## config.mk

```make
export PLATFORM = ihp-sg13g2
export DESIGN_NAME = sync_fifo_param
export DESIGN_NICKNAME = d
export VERILOG_FILES = /design/src/rtl/fifo_pkg.sv /design/src/rtl/fifo_ram.sv /design/src/rtl/sync_fifo_param.sv
export SDC_FILE = /design/constraint.sdc
export NUM_CORES = 1
export LEC_CHECK = 0
export BUFFER_PORTS_ARGS = -buffer_cell sg13g2_buf_4
export CELL_PAD_IN_SITES_DETAIL_PLACEMENT = 0
export CELL_PAD_IN_SITES_GLOBAL_PLACEMENT = 2
export CORE_MARGIN = 25
export CORE_UTILIZATION = 44
export DETAILED_ROUTE_END_ITERATION = 16
export PLACE_DENSITY_LB_ADDON = 0.08
export SLEW_MARGIN = 0
export SYNTH_ARGS = -nofsm -noshare
export SYNTH_HDL_FRONTEND = slang
export SYNTH_SLANG_ARGS = --single-unit
```

## constraint.sdc

```tcl
create_clock -name clk -period 1.6 [get_ports clk]
set_input_delay 0.08 -clock clk [delete_from_list [all_inputs] [get_ports clk]]
set_output_delay 0.08 -clock clk [all_outputs]
set_load 0.02 [all_outputs]
```

## src/rtl/fifo_pkg.sv

```systemverilog
// Shared helpers for the synchronous FIFO: address width and pointer-to-occupancy math.
package fifo_pkg;

   function automatic int addr_w(input int depth);
      return (depth <= 2) ? 1 : $clog2(depth);
   endfunction

   // Pointers carry a wrap bit, so the masked difference is the true occupancy.
   function automatic logic [31:0] ptr_to_count(input logic [31:0] wr_ptr,
                                                input logic [31:0] rd_ptr,
                                                input int          ptr_w);
      logic [31:0] mask;
      mask = (32'd1 << ptr_w) - 32'd1;
      return (wr_ptr - rd_ptr) & mask;
   endfunction

endpackage

```

## src/rtl/fifo_ram.sv

```systemverilog
// Simple dual-port storage: synchronous write, asynchronous read.
module fifo_ram
   import fifo_pkg::*;
#(
   parameter int DATA_WIDTH = 8,
   parameter int DEPTH      = 8,
   parameter int ADDR_W     = addr_w(DEPTH)
) (
   input  logic                  clk,
   input  logic                  wr_en,
   input  logic [ADDR_W-1:0]     wr_addr,
   input  logic [DATA_WIDTH-1:0] wr_data,
   input  logic [ADDR_W-1:0]     rd_addr,
   output logic [DATA_WIDTH-1:0] rd_data
);

   logic [DATA_WIDTH-1:0] mem [DEPTH];

   always_ff @(posedge clk) begin
      if (wr_en) begin
         mem[wr_addr] <= wr_data;
      end
   end

   assign rd_data = mem[rd_addr];

endmodule

```

## src/rtl/sync_fifo_param.sv

```systemverilog
// Single-clock FIFO with occupancy flags, sticky error flags and a selectable
// registered or first-word-fall-through read port.
module sync_fifo_param
   import fifo_pkg::*;
#(
   parameter int DATA_WIDTH = 8,
   parameter int DEPTH      = 8,
   parameter int AF_LEVEL   = 6,
   parameter int AE_LEVEL   = 2,
   parameter int FWFT       = 0
) (
   input  logic                    clk,
   input  logic                    rst,
   input  logic                    wr_en,
   input  logic [DATA_WIDTH-1:0]   wr_data,
   input  logic                    rd_en,
   output logic [DATA_WIDTH-1:0]   rd_data,
   output logic                    rd_valid,
   output logic                    full,
   output logic                    empty,
   output logic                    almost_full,
   output logic                    almost_empty,
   output logic [$clog2(DEPTH):0]  count,
   output logic                    overflow,
   output logic                    underflow
);

   localparam int ADDR_W = addr_w(DEPTH);
   localparam int PTR_W  = ADDR_W + 1;

   logic [ADDR_W:0]       wr_ptr;
   logic [ADDR_W:0]       rd_ptr;
   logic [DATA_WIDTH-1:0] mem_rdata;
   logic                  wr_acc;
   logic                  rd_acc;

   assign count        = ($clog2(DEPTH)+1)'(ptr_to_count(32'(wr_ptr), 32'(rd_ptr), PTR_W));
   assign full         = (count == ($clog2(DEPTH)+1)'(DEPTH));
   assign empty        = (count == '0);
   assign almost_full  = (count >= ($clog2(DEPTH)+1)'(AF_LEVEL));
   assign almost_empty = (count <= ($clog2(DEPTH)+1)'(AE_LEVEL));

   // Acceptance uses pre-edge flags, so a simultaneous read never frees room for a write.
   assign wr_acc = wr_en && !full;
   assign rd_acc = rd_en && !empty;

   always_ff @(posedge clk) begin
      if (rst) begin
         wr_ptr    <= '0;
         rd_ptr    <= '0;
         overflow  <= 1'b0;
         underflow <= 1'b0;
      end else begin
         if (wr_acc) wr_ptr <= wr_ptr + 1'b1;
         if (rd_acc) rd_ptr <= rd_ptr + 1'b1;
         if (wr_en && full)  overflow  <= 1'b1;
         if (rd_en && empty) underflow <= 1'b1;
      end
   end

   fifo_ram #(
      .DATA_WIDTH (DATA_WIDTH),
      .DEPTH      (DEPTH),
      .ADDR_W     (ADDR_W)
   ) u_ram (
      .clk     (clk),
      .wr_en   (wr_acc),
      .wr_addr (wr_ptr[ADDR_W-1:0]),
      .wr_data (wr_data),
      .rd_addr (rd_ptr[ADDR_W-1:0]),
      .rd_data (mem_rdata)
   );

   generate
      if (FWFT != 0) begin : g_fwft
         assign rd_data  = mem_rdata;
         assign rd_valid = !empty;
      end else begin : g_std
         always_ff @(posedge clk) begin
            if (rst) begin
               rd_data  <= '0;
               rd_valid <= 1'b0;
            end else begin
               rd_valid <= rd_acc;
               if (rd_acc) rd_data <= mem_rdata;
            end
         end
      end
   endgenerate

endmodule

```

==> impl_metrics.toml, run 1 <==
[status]
status = "finished, violations left"
violations = "fanout limit"

[power_and_ir_drop]
p_leak_nw = 495
power_per_cell_area_nw_per_um2 = 660
p_int_mw = 4.77
swShare_pct = 19.4
combPwrFrac_pct = 18.4
clock_power_share_pct = 22.8
switching_power_mw = 1.15
vdd_ir_drop_max_mv = 7.85
seqPwrFrac_pct = 58.8

[sta]
finClkSkew_ns = 0.00414
rsz0062_at_grt = "no"
fmax_ghz = 0.685
period_needed_ns = 1.46
setup_viol = 0
tightest_slew_ns = 0.538
maxSlewViolCount = 0
fin_crit_sh_pct = 91.2
slew_headroom_pct = 78.5
hold_viol = 0
fanout_violations = 1
tns_ns = 0

[cts]
h-tree-depth = 4
clk_pin_slew_worst_paths_ns = 0.04
cts_tree = "done"
cts_root_buffer = "buf_4"
insertion_delay_ns = 0.34
cts_buffer_depth = 2
clkSinkCount = 83
cts_buffers = 17

[setup_path]
cp.required_ns = 1.52
path_max_fanout = 8
regToRegSetupSlack_ns = 0.16
crit_type = "flip-flop to output pin"
critPathArrivalTime_ns = 1.38
ff2ff_path_depth = 7
reg2reg_from = "rd_ptr[1]"
r2r_end = "u_ram.mem[1][7]"
cp-end-kind = "output pin"
cp-startpoint = "wr_ptr[0]"
start_kind = "flip-flop"

[synthesis]
synth_ff_type = "dfrbpq_1"
yosys_register_bits = 83
synth_area_um2 = 7280
syn-mean-instance-area_um2 = 24.1
synth_area_leaders = "dfrbpq_1 56%, mux2_1 16%, mux4_1 8.4%"
syn_inst = 302
yosysSeqAreaShare_pct = 55.8
yosysWarnings = 1
yosysMostFrequentCell = "dfrbpq_1"
synth_comb_area_leader = "multiplexers"
synthMuxAreaShare_pct = 24.3
yosys.area.top_type_share_pct = 55.8
synth_xor_area_share_pct = 2.99
yosys.area.top_type = "dfrbpq_1"
synthSimpleGateAreaFrac_pct = 7.65
synth_commonest_cells = "83 x dfrbpq_1, 63 x mux2_1, 16 x mux4_1"
synth_compound_area_share_pct = 4.13
synth.distinct_cells = 31

[routing]
drtAntennaViolNets = 0
drtIter0Drc = 107
wl_per_cell_um = 27.2
viasPerCell = 5.61
post-route-drc-count = 0
vias = 2629
wirelength_mm = 12.8
first_pass_iters = 4

[hold_path]
hold_start = "wr_en"
hold_class = "primary input to flip-flop"
hold_end = "overflow"
hold_depth = 4

[placement]
dp_hpwl_mm = 9.02
placedCellCount = 422
port_buffers = 30
place_congestion = 0.519

[cells_and_area]
area_growth_pct = 22.9
fillers = 841
nNetsFinal = 470
fin_cells = 469
drive_gt1_share_pct = 13.9
n_antenna_cell = 0

[global_route]
antenna_found_initial = 0
grt_max_degree = 17
grt_overflow = 0
first_global_vias = 2826
grt_pass1_wl_mm = 20.1
gr-usage-all-layers_pct = 5.78

[floorplan]
tapCellCount = 0
start_util_pct = 45.6
die_x_um = 179
num_rows = 33
num_io_pins = 31
design.core.area_um2 = 16000
die_area_um2 = 31900
die_h_um = 179

[run]
max_cap_viol_count = 0
[repair_timing]
item                                   CTS  global route
setup buffers                            5             3
hold buffers                            10             0
gates resized for setup                  0             3
endpoints found under the hold margin   70             0
setup endpoints to repair                3             4
pin swaps                                1             1
[routing by layer]
metal	global-route usage (%)	routed length, um	vias up
Metal4	0	79	0
Metal2	14.5	6980	1194
Metal3	9.21	5720	31
Metal1	-	-	1404
Metal5	0	0	-
[worst max-delay path, cell delays in order (launching register included)]
cell and delay (ns):
dfrbpq_2 0.23, nand2b_2 0.15, nor2_1 0.11, o21ai_1 0.11, buf_2 0.10, o21ai_1 0.10
xnor2_1 0.11, buf_4 0.13
[cells by family (layout without fill, tap and decap cells)]
group | Yosys count | count (layout)
DFF | 83 | 83
xor gates and xnor gates | 15 | 15
buffers and inverters | 35 | 120
other | 1 | 83
AOI/OAI and AO/OA | 28 | 28
and+or+nand+nor | 60 | 60
muxes | 80 | 80
[flip-flops by register name (all words and copies together), names as in the netlist]
name       count
wr_ptr         4
underflow      1
rd_ptr         4
overflow       1
rd_data        8
rd_valid       1
u_ram.mem     64
[power by group through the flow]
stage                     Combinational, mW  Clock (mW)  Sequential (mW)
after global routing                   1.19        1.45             3.51
after CTS                              1.09        1.37             3.48
after global placement                 1.05           0             3.50
final                                  1.09        1.35             3.48
after detailed placement               1.06           0             3.51
after floorplan                       0.772           0             3.48
[final cells by class]
class	count	area (um2)	share of cell area [%]
Clock inverter	13	70.8	0.790
Multi-Input combinational cell	183	2850	31.9
Sequential cell	83	4070	45.4
Inverter	13	70.8	0.790
Clock buffer	17	392	4.38
Tie cell	83	602	6.73
Timing Repair Buffer	77	896	10.0
[per-stage QoR]
step                cell area [um2]  util, %  total power [mW]  hold slack, ns  setup WS, ns
floorplan                      7880        -              4.25           0.200         0.105
global placement               8260     51.7              4.55           0.261         0.195
detailed placement             8260     51.7              4.56           0.264         0.176
CTS                            8920     55.8              5.95          0.0633        0.0486
global route                   8950     56.0              6.16          0.0963        0.0135
finish                         8950     56.0              5.91          0.0644         0.141
[placed cells by master, fill, tap and decap left out, types with 10 or more instances in the layout]
cell type	n
a21oi_1	11
buf_1	29
buf_4	31
buf_8	17
dfrbpq_1	82
dlygate4sd3_1	10
inv_1	26
mux2_1	63
mux4_1	16
nand2_1	13
nor2_1	15
tiehi	83
xnor2_1	11
[worst max-delay path by stage]
stage,endpoint,cells past startpoint,slack [ns]
2_1_floorplan,u_ram.mem[6][4],7,0.11
3_3_place_gp,u_ram.mem[0][5],5,0.20
3_5_place_dp,u_ram.mem[0][1],5,0.18
4_1_cts,almost_empty,6,0.05
5_1_grt,almost_empty,7,0.01
6_report,count[3],7,0.14
Power figures use the tool's default switching activity.
==> inputs of run 2 (changes only) <==
--- a/config.mk
+++ b/config.mk
@@ -8,6 +8,7 @@
 export BUFFER_PORTS_ARGS = -buffer_cell sg13g2_buf_4
 export CELL_PAD_IN_SITES_DETAIL_PLACEMENT = 0
 export CELL_PAD_IN_SITES_GLOBAL_PLACEMENT = 2
+export CORE_ASPECT_RATIO = 0.8
 export CORE_MARGIN = 25
 export CORE_UTILIZATION = 44
 export DETAILED_ROUTE_END_ITERATION = 16
==> run 2 against run 1 <==
  * The run still ends with fanout limit unresolved
  * Clock skew is 0.0021 ns lower
  * Clock power is 64% higher
  * Global-route usage is 0.11 points lower
  * Routed wire length is 0.25% higher
  * First-iteration DRC count is 26% higher
  * Utilization is 1.3 points higher
==> impl_metrics.toml, run 2 (synthesis results as in run 1) <==
[global_route]
gr-usage-all-layers_pct = 5.67
grt_max_degree = 17
grt_pass1_wl_mm = 19.8
first_global_vias = 2805
grt_overflow = 0
antenna_found_initial = 0

[setup_path]
cp-startpoint = "wr_ptr[0]"
critPathArrivalTime_ns = 1.39
reg2reg_from = "rd_ptr[0]"
start_kind = "flip-flop"
crit_type = "flip-flop to output pin"
worst_path_max_delay_cell = "dfrbpq_1"
crit_family = "buffers and inverters"
max_stage_delay_ns = 0.18
cp-end-kind = "output pin"
critPathBufInv = 3
cp.required_ns = 1.52
path_cells = "buf_2 -> nand2b_1 -> nor2_1 -> o21ai_1 -> buf_2 -> o21ai_1 -> xnor2_1 -> buf_4"
path_max_fanout = 7

[placement]
place_congestion = 0.443
placedCellCount = 425
port_buffers = 30
placed_area_um2 = 8280
dp_hpwl_mm = 9.14

[power_and_ir_drop]
power_per_cell_area_nw_per_um2 = 729
vdd_ir_drop_max_mv = 4.36
p_leak_nw = 499

[hold_path]
hold_class = "primary input to flip-flop"
hold_start = "wr_data[5]"

[status]
violations = "fanout limit"
status = "finished, violations left"

[sta]
rsz0062_at_grt = "no"
maxSlewViolCount = 0
finClkSkew_ns = 0.00207
period_needed_ns = 1.47
tightest_slew_ns = 0.317
tns_ns = 0
fmax_ghz = 0.682
hold_viol = 0
slew_headroom_pct = 87.4
fanout_violations = 1
setup_viol = 0
fin_crit_sh_pct = 91.6

[cells_and_area]
drive_gt1_share_pct = 14.1
layout_common_cells = "83 x dfrbpq_1, 83 x tiehi, 63 x mux2_1"
area_growth_pct = 27.6
fin_cells = 469
largest_register_ffs = 64
n_antenna_cell = 0
design_area_um2 = 9290
top_register = "u_ram.mem"
reg.largest.list = "u_ram.mem x64, rd_data x8"
nNetsFinal = 470

[floorplan]
tapCellCount = 0
design.core.area_um2 = 16200
start_util_pct = 44.9
num_rows = 30
die_area_um2 = 32000
num_io_pins = 31
die_h_um = 165
die_x_um = 194

[routing]
post-route-drc-count = 0
viasPerCell = 5.55
first_pass_iters = 4
wl_per_cell_um = 27.3
vias = 2603
drtIter0Drc = 135
wirelength_mm = 12.8
drtAntennaViolNets = 0

[cts]
cts_tree = "done"
cts_buffers = 17
insertion_delay_ns = 0.29
clkSinkCount = 83
h-tree-depth = 4
cts_buffer_depth = 2
cts_root_buffer = "buf_8"
clk_pin_slew_worst_paths_ns = 0.03

[run]
max_cap_viol_count = 0
==> run 2: per-layer routing <==
| metal | share of wire (%) | vias up | wire length (um) | GRT usage [%] |
|---|---|---|---|---|
| Metal5 | 0 | - | 0 | 0 |
| Metal4 | 0.57 | 0 | 73 | 0 |
| Metal3 | 48 | 18 | 6140 | 9.82 |
| Metal2 | 51 | 1174 | 6600 | 13.2 |
| Metal1 | - | 1411 | - | - |
==> run 2: path summary, 6_finish.rpt <==
path                          end  cells after the start  slack, ns
setup / recovery         count[3]                      8       0.13
hold / removal    u_ram.mem[0][5]                      2       0.01
setup reg to reg       rd_data[7]                      5       0.16
hold reg to reg          overflow                      2       0.28
==> run 2: where the power goes <==
group | total, mW | switching, mW | internal, mW
combinational | 1.09 | 0.445 | 0.646
clock | 2.21 | 0.691 | 1.52
sequential | 3.47 | 0.132 | 3.34
==> run 2: through the flow <==
step	hold slack, ns	util (%)	worst slack, ns	power (mW)
global route	0.00265	57.3	0.0114	7.02
floorplan	0.200	-	0.105	4.25
CTS	0.00134	56.9	0.0233	6.83
detailed placement	0.266	51.0	0.0433	4.58
global placement	0.265	51.0	0.0594	4.57
finish	0.0124	57.3	0.135	6.77
==> run 2: cell type report <==
type / count / area, um2
fillers: 830 / 6930
multi-input cells: 183 / 2850
tie cells: 83 / 602
inverters: 13 / 70.8
repair buffers: 77 / 885
clock inverters: 13 / 70.8
flip-flops and latches: 83 / 4070
clock buffers: 17 / 749
==> run 2: what timing repair did <==
action / 4_1_cts / 5_1_grt
hold buffers: 7 / 1
setup endpoints to repair: 2 / 16
gates resized for setup: 0 / 3
hold endpoints to repair: 18 / 1
setup buffers: 2 / 4
pin swaps: 0 / 2
==> inputs of run 3 (changes only) <==
--- a/config.mk
+++ b/config.mk
@@ -12,7 +12,8 @@
 export CORE_MARGIN = 25
 export CORE_UTILIZATION = 44
 export DETAILED_ROUTE_END_ITERATION = 16
-export PLACE_DENSITY_LB_ADDON = 0.08
+export HOLD_SLACK_MARGIN = 0.03
+export PLACE_DENSITY_LB_ADDON = 0.12
 export SLEW_MARGIN = 0
 export SYNTH_ARGS = -nofsm -noshare
 export SYNTH_HDL_FRONTEND = slang
==> run 3 against run 2 <==
  * Register-to-register slack barely moved
  * Critical endpoint unchanged
  * Largest power group unchanged
  * Hold slack improved by 0.059 ns
  * Routed wire length shrank 2.6%
  * Sequential power about the same
  * Die area unchanged
  * Clock power about the same
  * The run still ends with fanout limit unresolved
==> impl_metrics.toml, run 3 (synthesis results as in run 1) <==
[global_route]
grt_max_degree = 17
first_global_vias = 2820
gr-usage-all-layers_pct = 5.59
grt_pass1_wl_mm = 19.5
grt_overflow = 0
antenna_found_initial = 0

[floorplan]
die_h_um = 165
die_x_um = 194
design.core.area_um2 = 16200
num_rows = 30
start_util_pct = 44.9
tapCellCount = 0
die_area_um2 = 32000
num_io_pins = 31

[cells_and_area]
nNetsFinal = 470
area_growth_pct = 27.8
layout_common_cells = "83 x dfrbpq_1, 83 x tiehi, 63 x mux2_1"
reg.largest.list = "u_ram.mem x64, rd_data x8"
largest_register_ffs = 64
top_register = "u_ram.mem"
drive_gt1_share_pct = 13.9
n_antenna_cell = 0

[power_and_ir_drop]
clock_power_share_pct = 32.5
switching_power_mw = 1.25
p_int_mw = 5.51
combPwrFrac_pct = 16.1
seqPwrFrac_pct = 51.3
power_per_cell_area_nw_per_um2 = 726
p_total_mw = 6.76
swShare_pct = 18.5
vdd_ir_drop_max_mv = 10.4
p_leak_nw = 495

[sta]
setup_viol = 0
period_needed_ns = 1.48
maxSlewViolCount = 0
tns_ns = 0
tightest_slew_ns = 0.426
hold_viol = 0
fanout_violations = 1
slew_headroom_pct = 83.0
finClkSkew_ns = 0.00556
fin_crit_sh_pct = 92.6
fmax_ghz = 0.675

[cts]
insertion_delay_ns = 0.29
cts_buffer_depth = 2
h-tree-depth = 4
cts_root_buffer = "buf_8"
cts_buffers = 17
clk_pin_slew_worst_paths_ns = 0.03
cts_tree = "done"
clkSinkCount = 83

[placement]
place_congestion = 0.455
dp_hpwl_mm = 9.05
port_buffers = 30

[setup_path]
cp-end-kind = "output pin"
cp.required_ns = 1.52
critPathArrivalTime_ns = 1.40
crit_type = "flip-flop to output pin"
start_kind = "flip-flop"
path_max_fanout = 7

[routing]
vias = 2603
post-route-drc-count = 0
viasPerCell = 5.55
first_pass_iters = 4
route.metal4.wl_um = 65
drtAntennaViolNets = 0
wirelength_mm = 12.5
wl_metal2_mm = 6.75
wl_per_cell_um = 26.6
drtIter0Drc = 117
metal3_length_mm = 5.66
topRoutingLayerUsed = "Metal4"

[hold_path]
hold_class = "primary input to flip-flop"

[status]
status = "finished, violations left"
violations = "fanout limit"

[run]
max_cap_viol_count = 0
run 3: per-stage QoR:
stage | utilization [%] | setup slack, ns | cell area [um2] | hold slack (ns) | std cells
final | 57.4 | 0.119 | 9310 | 0.0715 | 469
after global routing | 57.4 | -0.0136 | 9310 | 0.0842 | 469
after CTS | 57.2 | 0.00448 | 9280 | 0.0642 | 467
after detailed placement | 51.1 | 0.143 | 8290 | 0.243 | 426
after global placement | 51.1 | 0.146 | 8290 | 0.241 | 426
after floorplan | - | 0.105 | 7880 | 0.200 | 384
run 3: final timing paths:
path | startpoint | to | slack (ns) | cells after the start
max | rd_ptr[0] | count[3] | 0.12 | 8
min | rd_en | rd_ptr[2] | 0.07 | 5
max reg2reg | rd_ptr[1] | rd_data[5] | 0.16 | 6
min reg2reg | overflow | overflow | 0.29 | 2
run 3: repair_timing:
item                                   in CTS  in global routing
pin swaps                                   0                  1
endpoints found under the hold margin      68                  0
hold buffers                               10                  0
setup buffers                               1                  2
setup endpoints to repair                   1                  5
resized for setup                           0                  5
run 3: power by group through the flow:
stage,Sequential [mW],Combinational [mW],Clock (mW)
floorplan,3.48,0.772,0
global placement,3.50,1.06,0
detailed placement,3.50,1.07,0
CTS,3.48,1.10,2.23
global route,3.51,1.19,2.30
finish,3.47,1.09,2.20
run 3: final cells by class:
| cell class | instances | area (um2) |
|---|---|---|
| Fill cell | 838 | 6910 |
| Sequential cell | 83 | 4070 |
| Multi-Input combinational cell | 183 | 2850 |
| Timing Repair Buffer | 77 | 900 |
| Clock buffer | 17 | 749 |
| Tie cell | 83 | 602 |
| Clock inverter | 13 | 70.8 |
| Inverter | 13 | 70.8 |
run 3: layer usage:
layer / GRT usage [%] / vias to the layer above
Metal1: - / 1410
Metal2: 14.1 / 1175
Metal3: 8.87 / 18
Metal4: 0 / 0
Metal5: 0 / -
run 3: critical path: stages (launching register included):
cell      delay [ns]
dfrbpq_1        0.19
buf_2           0.13
nand2b_1        0.13
nor2_1          0.12
o21ai_1         0.09
buf_2           0.10
o21ai_1         0.10
xnor2_1         0.12
buf_4           0.13
